===== config.mk =====
export PLATFORM = ihp-sg13g2
export DESIGN_NAME = load_mac_unit_flat
export DESIGN_NICKNAME = d
export VERILOG_FILES = /design/src/rtl/load_mac_unit_if.sv /design/src/rtl/load_mac_unit.sv /design/src/flat_wrapper.sv
export SDC_FILE = /design/constraint.sdc
export NUM_CORES = 1
export LEC_CHECK = 0
export BUFFER_PORTS_ARGS = -buffer_cell sg13g2_buf_2
export CORE_MARGIN = 30
export CORE_UTILIZATION = 48
export DETAILED_ROUTE_END_ITERATION = 8
export GPL_TIMING_DRIVEN = 0
export PLACE_DENSITY = 0.66
export SYNTH_ARGS = -nofsm -noshare
export SYNTH_HDL_FRONTEND = slang
export SYNTH_SLANG_ARGS = --single-unit
export TNS_END_PERCENT = 5

===== constraint.sdc =====
create_clock -name clk -period 6.1 [get_ports clk]
set_clock_uncertainty 0.1 [all_clocks]
set_input_delay 0.61 -clock clk [delete_from_list [all_inputs] [get_ports clk]]
set_output_delay 0.61 -clock clk [all_outputs]
set_load 0.05 [all_outputs]

===== src/rtl/load_mac_unit_if.sv =====
// Command/status bundle for load_mac_unit: the nibble-load/multiply command
// channel plus the multiply status and accumulator outputs.
interface load_mac_unit_if #(
    parameter int W     = 8,
    parameter int ACC_W = 2*W + 4
);
    localparam int IDX_W = (W/4 > 1) ? $clog2(W/4) : 1;

    logic             ena;
    logic             in_valid;
    logic             in_ready;
    logic [2:0]       in_op;
    logic [IDX_W-1:0] in_idx;
    logic [3:0]       in_nib;
    logic             busy;
    logic             done;
    logic [ACC_W-1:0] acc;
    logic             ovf;

    modport master (
        output ena, in_valid, in_op, in_idx, in_nib,
        input  in_ready, busy, done, acc, ovf
    );

    modport slave (
        input  ena, in_valid, in_op, in_idx, in_nib,
        output in_ready, busy, done, acc, ovf
    );
endinterface


===== src/rtl/load_mac_unit.sv =====
// Nibble-loaded operand registers feeding a sequential shift-add multiplier
// that either replaces (MUL) or adds into (MAC) an unsigned accumulator.
module load_mac_unit #(
    parameter int W     = 8,
    parameter int ACC_W = 2*W + 4
) (
    input  logic          clk,
    input  logic          rst_n,
    load_mac_unit_if.slave bus
);
    localparam int IDX_W = (W/4 > 1) ? $clog2(W/4) : 1;
    localparam int CNT_W = $clog2(W);

    localparam logic [2:0] OP_LD_IN  = 3'b000;
    localparam logic [2:0] OP_LD_WGT = 3'b001;
    localparam logic [2:0] OP_MUL    = 3'b010;
    localparam logic [2:0] OP_MAC    = 3'b011;
    localparam logic [2:0] OP_CLR    = 3'b100;

    typedef enum logic [1:0] {
        IDLE = 2'd0,
        MUL  = 2'd1,
        DONE = 2'd2
    } state_t;

    state_t           state, state_nxt;
    logic [W-1:0]     in_r, wgt_r;
    logic [2*W-1:0]   mcand;
    logic [W-1:0]     mplier;
    logic [2*W-1:0]   prod, prod_nxt;
    logic [CNT_W-1:0] cnt;
    logic             is_mac;
    logic             last;
    logic             accept;
    logic [ACC_W:0]   sum;

    assign bus.in_ready = (state == IDLE) && bus.ena;
    assign bus.busy     = (state == MUL);
    assign bus.done     = (state == DONE);
    assign accept       = bus.in_valid && bus.in_ready;

    always_comb begin
        prod_nxt = prod + (mplier[0] ? mcand : '0);
        last     = (cnt == CNT_W'(W-1));
        sum      = {1'b0, bus.acc} + (ACC_W+1)'(prod_nxt);
    end

    always_comb begin
        state_nxt = state;
        unique case (state)
            IDLE: if (accept && (bus.in_op == OP_MUL || bus.in_op == OP_MAC))
                      state_nxt = MUL;
            MUL:  if (bus.ena && last) state_nxt = DONE;
            DONE: if (bus.ena) state_nxt = IDLE;
            default: state_nxt = IDLE;
        endcase
    end

    always_ff @(posedge clk or negedge rst_n) begin
        if (!rst_n)        state <= IDLE;
        else if (bus.ena)  state <= state_nxt;
    end

    // ena gates every register; a stalled multiply simply resumes where it held.
    always_ff @(posedge clk or negedge rst_n) begin
        if (!rst_n) begin
            in_r    <= '0;
            wgt_r   <= '0;
            mcand   <= '0;
            mplier  <= '0;
            prod    <= '0;
            cnt     <= '0;
            is_mac  <= 1'b0;
            bus.acc <= '0;
            bus.ovf <= 1'b0;
        end else if (bus.ena) begin
            case (state)
                IDLE: if (accept) begin
                    case (bus.in_op)
                        OP_LD_IN: begin
                            // Out-of-range indices match no nibble and are dropped.
                            for (int i = 0; i < W/4; i++)
                                if (bus.in_idx == IDX_W'(i)) in_r[4*i +: 4] <= bus.in_nib;
                        end
                        OP_LD_WGT: begin
                            for (int i = 0; i < W/4; i++)
                                if (bus.in_idx == IDX_W'(i)) wgt_r[4*i +: 4] <= bus.in_nib;
                        end
                        OP_MUL, OP_MAC: begin
                            mcand  <= {{W{1'b0}}, in_r};
                            mplier <= wgt_r;
                            prod   <= '0;
                            cnt    <= '0;
                            is_mac <= bus.in_op[0];
                        end
                        OP_CLR: begin
                            bus.acc <= '0;
                            bus.ovf <= 1'b0;
                        end
                        default: ;
                    endcase
                end
                MUL: begin
                    prod   <= prod_nxt;
                    mcand  <= mcand << 1;
                    mplier <= mplier >> 1;
                    cnt    <= cnt + CNT_W'(1);
                    if (last) begin
                        if (is_mac) begin
                            bus.acc <= sum[ACC_W-1:0];
                            bus.ovf <= bus.ovf | sum[ACC_W];
                        end else begin
                            bus.acc <= ACC_W'(prod_nxt);
                            bus.ovf <= 1'b0;
                        end
                    end
                end
                default: ;
            endcase
        end
    end
endmodule


===== src/flat_wrapper.sv =====
// flat-port wrapper written by rule: the top's interface ports become plain ports
module load_mac_unit_flat 
#(
    parameter int W     = 8,
    parameter int ACC_W = 2*W + 4
)
  (clk, rst_n, bus_ena, bus_in_valid, bus_in_op, bus_in_idx, bus_in_nib, bus_in_ready, bus_busy, bus_done, bus_acc, bus_ovf);
  load_mac_unit_if #(.W(W), .ACC_W(ACC_W)) bus_i ();
  input  logic clk;
  input  logic rst_n;
  input wire logic [$bits(bus_i.ena)-1:0] bus_ena;
  input wire logic [$bits(bus_i.in_valid)-1:0] bus_in_valid;
  input wire logic [$bits(bus_i.in_op)-1:0] bus_in_op;
  input wire logic [$bits(bus_i.in_idx)-1:0] bus_in_idx;
  input wire logic [$bits(bus_i.in_nib)-1:0] bus_in_nib;
  output wire logic [$bits(bus_i.in_ready)-1:0] bus_in_ready;
  output wire logic [$bits(bus_i.busy)-1:0] bus_busy;
  output wire logic [$bits(bus_i.done)-1:0] bus_done;
  output wire logic [$bits(bus_i.acc)-1:0] bus_acc;
  output wire logic [$bits(bus_i.ovf)-1:0] bus_ovf;
  assign bus_i.ena = bus_ena;
  assign bus_i.in_valid = bus_in_valid;
  assign bus_i.in_op = bus_in_op;
  assign bus_i.in_idx = bus_in_idx;
  assign bus_i.in_nib = bus_in_nib;
  assign bus_in_ready = bus_i.in_ready;
  assign bus_busy = bus_i.busy;
  assign bus_done = bus_i.done;
  assign bus_acc = bus_i.acc;
  assign bus_ovf = bus_i.ovf;
  load_mac_unit #(.W(W), .ACC_W(ACC_W)) u_core (.clk(clk), .rst_n(rst_n), .bus(bus_i));
endmodule

# == Yosys cells after proc, flatten, opt, wreduce, memory -nomap -nowiden ==
# Index checks and enable logic that the tools add are counted.
# W data, S select, Z words.
# totals
reg_bits,83
output_inout_bits,24
word_cells,73
# op_classes
bitwise,2
n_mux,26
n_reduce_logical,17
addsub,3
eq_ne,13
# op_table
operator,n
$mux W16,5
$mux W20,4
$pmux W16 S2,2
$pmux W20 S2,1
$reduce_and A5 Y1,5
$add A20 B16 Y21,1
$add A16 B16 Y16,1
$mux W8,2
$pmux W8 S2,1
$reduce_and A4 Y1,2
$eq A3 B2 Y1 const B,2
$eq A3 B3 Y1 const B,2
$mux W3,2
$ne A2 B1 Y1 const B,3
$ne A2 B2 Y1 const B,3
$pmux W3 S2,1
$logic_and A1 B1 Y1,4
$mux W1,4
$mux W2,2
$pmux W2 S2,1
$add A3 B1 Y3 const B,1
$eq A3 B1 Y1 const B,1
$logic_not A3 Y1,1
$reduce_and A3 Y1,1
other kinds (9),9

# == Depth between registers and ports, before layout ==
# Gate-level depths: netlist of the first run.
# logic_depth
depth_word,7
ltp_mapped,21
mapped_depth_nobuf,16

# == Worst setup path before layout of the first run ==
# OpenSTA, ideal clock, no wires.
# synth_path
path_type,register to register
startpoint,register u_core.prod[0]
endpoint,register u_core.bus.ovf (netlist name)
t_arrival_ns,2.739
path_slack_ns,3.134
setup_time_ns,0.127
path_stages_with_launch,20
synth_period_minus_slack_ns,2.966
n_path_buf,3
path_cell_list,dfrbpq_1 buf_8 nand3_1 a221oi_1 buf_4 or2_2 a22oi_1 buf_4 o21ai_1 xnor2_1 and2_1 a221oi_1 a21oi_2 a21oi_2 nor4_2 a21oi_2 nor4_2 nand4_1 or2_1 a22oi_1
# synth_between
elab_chain_len,6
# synth_lines
element,line,text
start: declaration,load_mac_unit.sv:30,"logic [2*W-1:0] prod, prod_nxt;"
start signal: assignment,load_mac_unit.sv:104,prod <= prod_nxt;
$add A16 B16 Y16,load_mac_unit.sv:43,prod_nxt = prod + (mplier[0] ? mcand : '0);
$add A20 B16 Y21,load_mac_unit.sv:45,"sum = {1'b0, bus.acc} + (ACC_W+1)'(prod_nxt);"
$or A1 B1 Y1,load_mac_unit.sv:111,bus.ovf <= bus.ovf | sum[ACC_W];
$mux W1,load_mac_unit.sv:109,if (is_mac) begin
$mux W1,load_mac_unit.sv:108,if (last) begin
$pmux W1 S2,load_mac_unit.sv:77,case (state)
# Every way passes these cells. The select of a mux whose other input is x is not followed.
# A chain may end at the register's enable or synchronous reset.

# == Worst setup path after layout of the first run ==
# layout_path
startpoint,register u_core.mplier[0]
endpoint,register u_core.bus.acc[19] (netlist name)
# layout_between
elab_chain_len,6
# layout_lines
element,line,text
start: declaration,load_mac_unit.sv:29,logic [W-1:0] mplier;
start signal: assignment,load_mac_unit.sv:91,mplier <= wgt_r;
start signal: assignment,load_mac_unit.sv:106,mplier <= mplier >> 1;
$mux W16,load_mac_unit.sv:43,
$add A16 B16 Y16,load_mac_unit.sv:43,
$add A20 B16 Y21,load_mac_unit.sv:45,
$mux W20,load_mac_unit.sv:109,
$mux W20,load_mac_unit.sv:108,
$pmux W20 S2,load_mac_unit.sv:77,
# Every way passes these cells. The select of a mux whose other input is x is not followed.

==> results by group, run 1 <==
Floorplanning
  – Die width: about 220 um
  – Initial core utilization: 0.486
  – Die H: 216 um
  – Core Region: 24100 sq um
  – Number of tapcells: 0
  – # rows: 41
  – Ports: 36
  – Die ar.: about 47000 sq um

Global route
  – Vias in the first global route: about 6200
  – Congestion Overflow GR: 0
  – Antenna violations before repair: 0
  – Total GRT Usage: 0.0772
  – Largest net degree at the start of global routing: 17
  – First-pass GRT wire length: 42400 um

STA
  – Fin. Hold Viols: 0
  – Min Tclk post-route: ~3.8 ns
  – Tcrit/Tclk final: 0.620
  – Worst slew pin tran: around 0.45 ns
  – Fmax: 264 MHz
  – Setup violators final: 0
  – Hold WS: about 0.18 ns
  – Post-route setup slack: 2.32 ns
  – RSZ-0062 raised after global routing: no
  – Max-slew violations: 0
  – TNS Setup: 0 ns
  – Slew headroom: 0.821
  – Max-fanout violation count: 1

CTS
  – Postcts setup bufs: 0
  – Clock Path Buffers: 2
  – H-tree depth: 4
  – # hold bufs at CTS: 0
  – CTS tree: done
  – Root Driver: buf_8
  – Clock transition at the registers of the reported paths: around 0.030 ns
  – CTS resizes: 0
  – Sink Count: 83
  – Worst-skew pair later-pin latency: 0.30 ns
  – Num CTS Buffers: 17

Synthesis
  – Compound-Gate Fraction of Synth Area: 0.212
  – Syn Inst Count: approximately 880
  – Synth area leaders: dfrbpq_1 (35%), o21ai_1 (8.6%), nand2_1 (7.4%), mux2_1 (6.0%), buf_1 (5.3%)
  – Top-count cell post-synth: nand2_1
  – Synth area leader: dfrbpq_1
  – Seq cells post-synth: 83
  – Syn avg cell area: 13.3 sq um
  – Ys flop type: dfrbpq_1
  – Mux cell area share after synthesis: 0.0670
  – Xor and xnor area share after synthesis: 0.0372
  – Synth cell types: 35
  – Cell Area, Synth: between 10000 and 15000 sq um
  – Simple-Gate Fraction of Synth Area: 0.250
  – Top cell type's share of synthesized area: 0.347
  – Ys Warns: 1
  – Register area share after synthesis: 0.347
  – Syn Nets: approximately 890
  – Post-synth top cells: nand2_1 (120), o21ai_1 (111), buf_1 (85)
  – Largest family of logic cells by synthesized area: simple AND/OR/NAND/NOR gates

Pwr
  – Combinational share of power: 0.513
  – Pwr Density: 249 nW/um^2
  – Leak: 735 nW
  – Net switching power: 1.27 mW
  – Peak VDD IR: 3.23 mV
  – Power Total: 3.31 mW
  – Switching Fraction: 0.384
  – Seq pwr share: 0.308
  – Clk pwr share: 0.179
  – Internal power: 2.04 mW

Final layout
  – Final cell count without fillers: between 1000 and 1500
  – Final #Nets: 1013
  – Filler cells: 1436
  – Share of cells above drive strength 1: 0.0702
  – Diode count: 0
  – Final core occ: 0.552
  – Synth-to-Final Area Change: 13.7%
  – Post-route cell area: 13300 sq um

Outcome
  – Failing checks: fanout limit
  – Status: finished with violations

Setup path
  – Crit-path max FO: 8
  – Worst R2R Path Depth: 22
  – Startpoint types: flip-flop
  – RR Startpoint: u_core.mplier[0]
  – WS Path Type: reg2reg
  – CP endpoint kind: flip-flop
  – CP Data Required Time: 6.17 ns
  – Critical Path AT: 3.86 ns
  – Flop-to-flop setup slack: ~2.3 ns
  – Capturing point of the worst reg2reg path: u_core.bus.acc[19]

Placement
  – Routability Congestion: roughly 0.48
  – IO buf count: 34
  – Area after DPL: 12500 sq um
  – Dpl cells: 982
  – Hpwl dp: 21000 um
  – Pre-CTS setup slack: 2.37 ns

Hold path
  – Hold endpoint: u_core.mplier[4]
  – Hold path cells: 2
  – Hold_sp: u_core.mplier[4]
  – Hold Crit Class: reg2reg

Job
  – Max-Cap Viols: 0

Routing
  – Via count: 6431
  – DR pass1 iterations: 4
  – Drt wl/cell: between 20 and 30 um
  – Initial DRC count: between 300 and 400
  – WL final: 27400 um
  – Post-DRT Antenna Nets: 0
  – Remaining DRCs: 0
  – Vias per cell: 6.35
-- flip-flops by register name, indices dropped and copies added (netlist names), 2 cells and up --
name	cells
u_core.bus.acc	20
u_core.mplier	8
u_core.in_r	8
u_core.cnt	3
u_core.wgt_r	8
u_core.state	2
u_core.prod	16
u_core.mcand	16
-- layout make-up --
| type | count | area, sq um | area share |
|---|---|---|---|
| Clock buffer | 17 | 749 | 0.0563 |
| Buffer | 95 | 733 | 0.0551 |
| Sequential cell | 83 | 4070 | 0.305 |
| Inverter | 51 | 278 | 0.0209 |
| Multi-Input combinational cell | 653 | 6630 | 0.498 |
| Timing Repair Buffer | 100 | 787 | 0.0591 |
| Clock inverter | 13 | 70.8 | 0.00531 |
-- power by group through the flow --
stage | Clock (mW) | Combinational (mW) | Sequential, mW
after floorplan | 0 | 1.19 | 1.08
after global placement | 0 | 1.58 | 1.02
after detailed placement | 0 | 1.68 | 1.03
after CTS | 0.599 | 1.69 | 1.02
after global routing | 0.621 | 1.87 | 1.03
final | 0.592 | 1.70 | 1.02
-- worst max-delay path, stage by stage (launching register included) --
cell,delay (ns)
dfrbpq_1,0.17
buf_2,0.12
buf_1,0.12
buf_1,0.21
buf_2,0.15
buf_1,0.19
a21o_1,0.16
nand4_1,0.11
buf_1,0.15
nor2b_1,0.09
a21o_1,0.10
o21ai_1,0.15
buf_1,0.16
nand2b_1,0.10
a21oi_2,0.10
buf_1,0.20
nor3_2,0.08
nor4_2,0.35
a21oi_2,0.14
nor4_2,0.25
nand4_1,0.22
or2_1,0.15
a21oi_1,0.07
-- cells in the final DEF, fill, tap and decap left out, drive strengths merged, types with 4 or more instances in the layout --
cell type	n
a22oi	37
nor2	59
nor3	20
nand2b	19
and3	7
xor2	12
or2	14
mux2	39
nor2b	17
inv	64
dfrbpq	83
nand3b	7
a21o	24
o21ai	111
or3	4
buf	212
nor4	14
and2	30
nand3	16
a21oi	50
nand2	120
a221oi	20
nand4	9
xnor2	18
-- logic make-up after synthesis --
family          count (synthesis)
simple gates                  340
mux                            41
xor+xnor                       30
flops                          83
buf+inv                       146
compound gates                242
-- routing by layer --
layer / routed length (um) / up-vias / part of all wire / GRT usage
Metal5: 0 / - / 0 / 0
Metal2: 13900 / 2897 / 0.51 / 0.189
Metal1: - / 3338 / - / -
Metal3: 12300 / 196 / 0.45 / 0.125
Metal4: 1150 / 0 / 0.042 / 0.00156
-- worst max path at each step --
stage                               endpoint  slack (ns)  cells after the start        startpoint
after floorplan               u_core.bus.ovf        3.13                     19    u_core.prod[0]
after global placement        u_core.bus.ovf        2.66                     18   u_core.mcand[0]
after detailed placement      u_core.bus.ovf        2.37                     22  u_core.mplier[0]
after CTS                 u_core.bus.acc[19]        2.36                     22  u_core.mplier[0]
after global routing      u_core.bus.acc[19]        2.01                     22   u_core.mcand[0]
final                     u_core.bus.acc[19]        2.32                     22  u_core.mplier[0]
Power figures use the tool's default switching activity.
==> run 2: changes to the inputs <==
--- a/config.mk
+++ b/config.mk
@@ -10,7 +10,7 @@
 export CORE_UTILIZATION = 48
 export DETAILED_ROUTE_END_ITERATION = 8
 export GPL_TIMING_DRIVEN = 0
-export PLACE_DENSITY = 0.66
+export PLACE_DENSITY = 0.68
 export SYNTH_ARGS = -nofsm -noshare
 export SYNTH_HDL_FRONTEND = slang
 export SYNTH_SLANG_ARGS = --single-unit
==> constraint.sdc (replaced) <==
create_clock -name clk -period 3.1 [get_ports clk]
set_clock_uncertainty 0.1 [all_clocks]
set_input_delay 0.31 -clock clk [delete_from_list [all_inputs] [get_ports clk]]
set_output_delay 0.31 -clock clk [all_outputs]
set_load 0.05 [all_outputs]
==> run 2 against run 1 <==
Net effect:
- the run ends with fanout limit, setup timing unresolved
- flip-flop and latch count did not move
- die area did not move
- combinational power rose by 120%
- clock-buffer cell count did not move
- clock power rose by 96%
- power rose by 110%
- first-iteration DRC count rose by 23%
- final area rose by 4.3%
- critical path type unchanged
==> results by group, run 2 (synthesized netlist as in run 1, its figures left out) <==
STA
  – Tcrit/Tclk final: 1.01 (+0.389)
  – Min Tclk post-route: 3.13 ns (-0.654 ns)
  – RSZ-0062 raised after global routing: yes
  – Setup violators final: 5 (+5)
  – Max-fanout violation count: 1 (unchanged)
  – Slew headroom: 0.807 (-0.0131)
  – Fmax: 319 MHz (+21%)
  – Post-route setup slack: -0.0309 ns (-2.35 ns)
  – Worst slew pin tran: 0.483 ns (+0.0328 ns)
  – Fin. Hold Viols: 0 (unchanged)
  – Max-slew violations: 0 (unchanged)

Final layout
  – Final #Nets: 1064 (+5.0%)
  – Filler cells: 1405 (-2.2%)
  – Diode count: 0 (unchanged)
  – Biggest register: u_core.bus.acc
  – Most frequent cells in the layout: buf_1 (170), nand2_1 (118), o21ai_1 (111)
  – Share of cells above drive strength 1: 0.109 (+0.0390)
  – Synth-to-Final Area Change: 18.6%
  – Post-route cell area: 13900 sq um (+4.3%)
  – Commonest non-fill, non-tap cell in the layout: buf_1
  – Max reg flops: 20 (unchanged)
  – Top Registers: u_core.bus.acc (20), u_core.mcand (16), u_core.prod (16)

Floorplanning
  – Core Region: 24100 sq um (unchanged)
  – Initial core utilization: 0.486 (unchanged)
  – Die width: 216 um (unchanged)
  – # rows: 41 (unchanged)
  – Die ar.: 46700 sq um (unchanged)
  – Number of tapcells: 0 (unchanged)
  – Die H: 216 um (unchanged)
  – Ports: 36 (unchanged)

Routing
  – Metal3 Routed Length: 12600 um (+2.3%)
  – Remaining DRCs: 0 (unchanged)
  – Metal4 wire length: 1450 um (+26%)
  – Post-DRT Antenna Nets: 0 (unchanged)
  – Initial DRC count: 435 (+23%)
  – Via count: 6796 (+5.7%)
  – Vias per cell: 6.39 (+0.61%)
  – DR pass1 iterations: 5 (+1)
  – DRT Metal2 WL: 14100 um (+0.98%)
  – Drt wl/cell: 26.5 um (-2.0%)
  – WL final: 28200 um (+2.9%)

CTS
  – Worst-skew pair later-pin latency: 0.30 ns (about the same)
  – Clock Path Buffers: 2 (unchanged)
  – Clock transition at the registers of the reported paths: 0.03 ns (about the same)
  – Root Driver: buf_8
  – CTS tree: done
  – Num CTS Buffers: 17 (unchanged)
  – H-tree depth: 4 (unchanged)
  – Sink Count: 83 (unchanged)

Global route
  – Vias in the first global route: 6407 (+2.9%)
  – Antenna violations before repair: 0 (unchanged)
  – First-pass GRT wire length: 42700 um (+0.75%)
  – Total GRT Usage: 0.0772 (unchanged)
  – Largest net degree at the start of global routing: 17 (unchanged)
  – Congestion Overflow GR: 0 (unchanged)

Hold path
  – Hold Crit Class: in2reg
  – Hold path cells: 3 (+1)
  – Hold endpoint: u_core.state[1]
  – Hold_sp: bus_ena

Placement
  – Hpwl dp: 20500 um (-2.4%)
  – IO buf count: 34 (unchanged)
  – Area after DPL: 12500 sq um (-0.17%)
  – Routability Congestion: 0.488 (+0.68%)
  – Pre-CTS setup slack: -0.587 ns (-2.95 ns)

Pwr
  – Combinational share of power: 0.540 (+0.027)
  – Leak: 705 nW (-4.0%)
  – Seq pwr share: 0.292 (-0.016)
  – Clk pwr share: 0.168 (-0.011)
  – Pwr Density: 498 nW/um^2 (+100%)
  – Switching Fraction: 0.380 (-0.00358)
  – Internal power: 4.28 mW (+110%)
  – Net switching power: 2.63 mW (+110%)
  – Peak VDD IR: 35.0 mV (+980%)

Setup path
  – CP cell instances: buf_4, buf_8, buf_4, buf_2, buf_4, a21o_1, nand4_1, buf_2, nor2b_1, a21o_1, o21ai_1, buf_2, nand2b_1, a21oi_2, buf_8, buf_1, a21oi_2, nor4_2, buf_2, a21oi_2, nor4_2, nand4_1, or2_1, a21oi_2
  – Flop-to-flop setup slack: -0.03 ns (-2.35 ns)
  – CP bufs+invs: 10 (+2)
  – Critical Path AT: 3.20 ns (-0.66 ns)
  – Slowest cell on the critical path: nand4_1
  – WS Path Type: reg2reg
  – CP Data Required Time: 3.17 ns (-3.00 ns)
  – CP endpoint kind: flip-flop
  – Crit-path max FO: 8 (unchanged)
  – Worst R2R Path Depth: 24 (+9.1%)
  – Largest delay share family, worst path: buffers and inverters
  – RR Startpoint: u_core.mplier[0]
  – Startpoint types: flip-flop
  – Capturing point of the worst reg2reg path: u_core.bus.acc[19]
  – CP max stage delay: 0.20 ns (-0.15 ns)

Outcome
  – Failing checks: fanout limit, setup timing
  – Status: finished with violations

Job
  – Max-Cap Viols: 0 (unchanged)
==> run 2: changes by cell type in the layout (fill, tap and decap cells not counted), sizes merged <==
cell	before	now
buf	212	263
==> run 2: area by class of cell <==
| class | instances | area, sq um | share of cell area |
|---|---|---|---|
| timing repair buffer | 155 | 1320 | 0.0954 |
| clock inverter | 13 | 70.8 | 0.00510 |
| clock buffer | 17 | 749 | 0.0540 |
| multi-input combinational | 653 | 6650 | 0.479 |
| sequential | 83 | 4080 | 0.294 |
| inverter | 51 | 279 | 0.0201 |
| buffer | 91 | 733 | 0.0528 |
==> run 2: what timing repair did <==
action	4_1_cts	5_1_grt
setup buffers	24	34
endpoints found under the setup margin	10	11
hold buffers	0	0
gates resized for setup	21	36
pin swaps	13	37
==> run 2: per-stage QoR <==
stage	setup TNS [ns]	std cells	total power, mW	utilization	hold WS [ns]
2_1_floorplan	0	882	4.48	-	0.161
3_3_place_gp	-1.36	916	5.12	0.498	0.173
3_5_place_dp	-3.69	979	5.32	0.517	0.176
4_1_cts	-0.000101	1033	6.74	0.561	0.106
5_1_grt	-1.48	1063	7.33	0.576	0.108
6_report	-0.0701	1063	6.91	0.576	0.129
==> run 2: how the worst max path moves through the flow <==
stage / startpoint / end / slack (ns) / cells after the start
after floorplan: u_core.prod[0] / u_core.bus.ovf / 0.13 / 19
after global placement: u_core.mcand[0] / u_core.bus.ovf / -0.31 / 18
after detailed placement: u_core.mplier[0] / u_core.bus.acc[19] / -0.59 / 22
after CTS: u_core.mcand[0] / u_core.bus.acc[14] / -0.0001 / 21
after global routing: u_core.mplier[0] / u_core.bus.acc[19] / -0.22 / 24
final: u_core.mplier[0] / u_core.bus.acc[19] / -0.03 / 24
==> run 2: worst reg2reg max path: cells and delay by family (launching register included) <==
family | cells | stage delay [ns]
flip-flops | 1 | 0.17
buffers and inverters | 10 | 1.10
AO/OA/AOI/OAI | 7 | 0.67
AND/OR/NAND/NOR | 7 | 0.96
==> run 2: power groups by stage <==
stage	combinational (mW)	clock (mW)	sequential, mW
2_1_floorplan	2.35	0	2.13
3_3_place_gp	3.11	0	2.01
3_5_place_dp	3.30	0	2.02
4_1_cts	3.56	1.18	2.01
5_1_grt	4.07	1.21	2.04
6_report	3.73	1.16	2.02
==> run 2: layer usage <==
| layer | part of all wire | GRT usage | vias up |
|---|---|---|---|
| Metal5 | 0.0031 | 0 | - |
| Metal4 | 0.051 | 0.000734 | 9 |
| Metal3 | 0.45 | 0.127 | 231 |
| Metal2 | 0.50 | 0.187 | 3125 |
| Metal1 | - | - | 3431 |
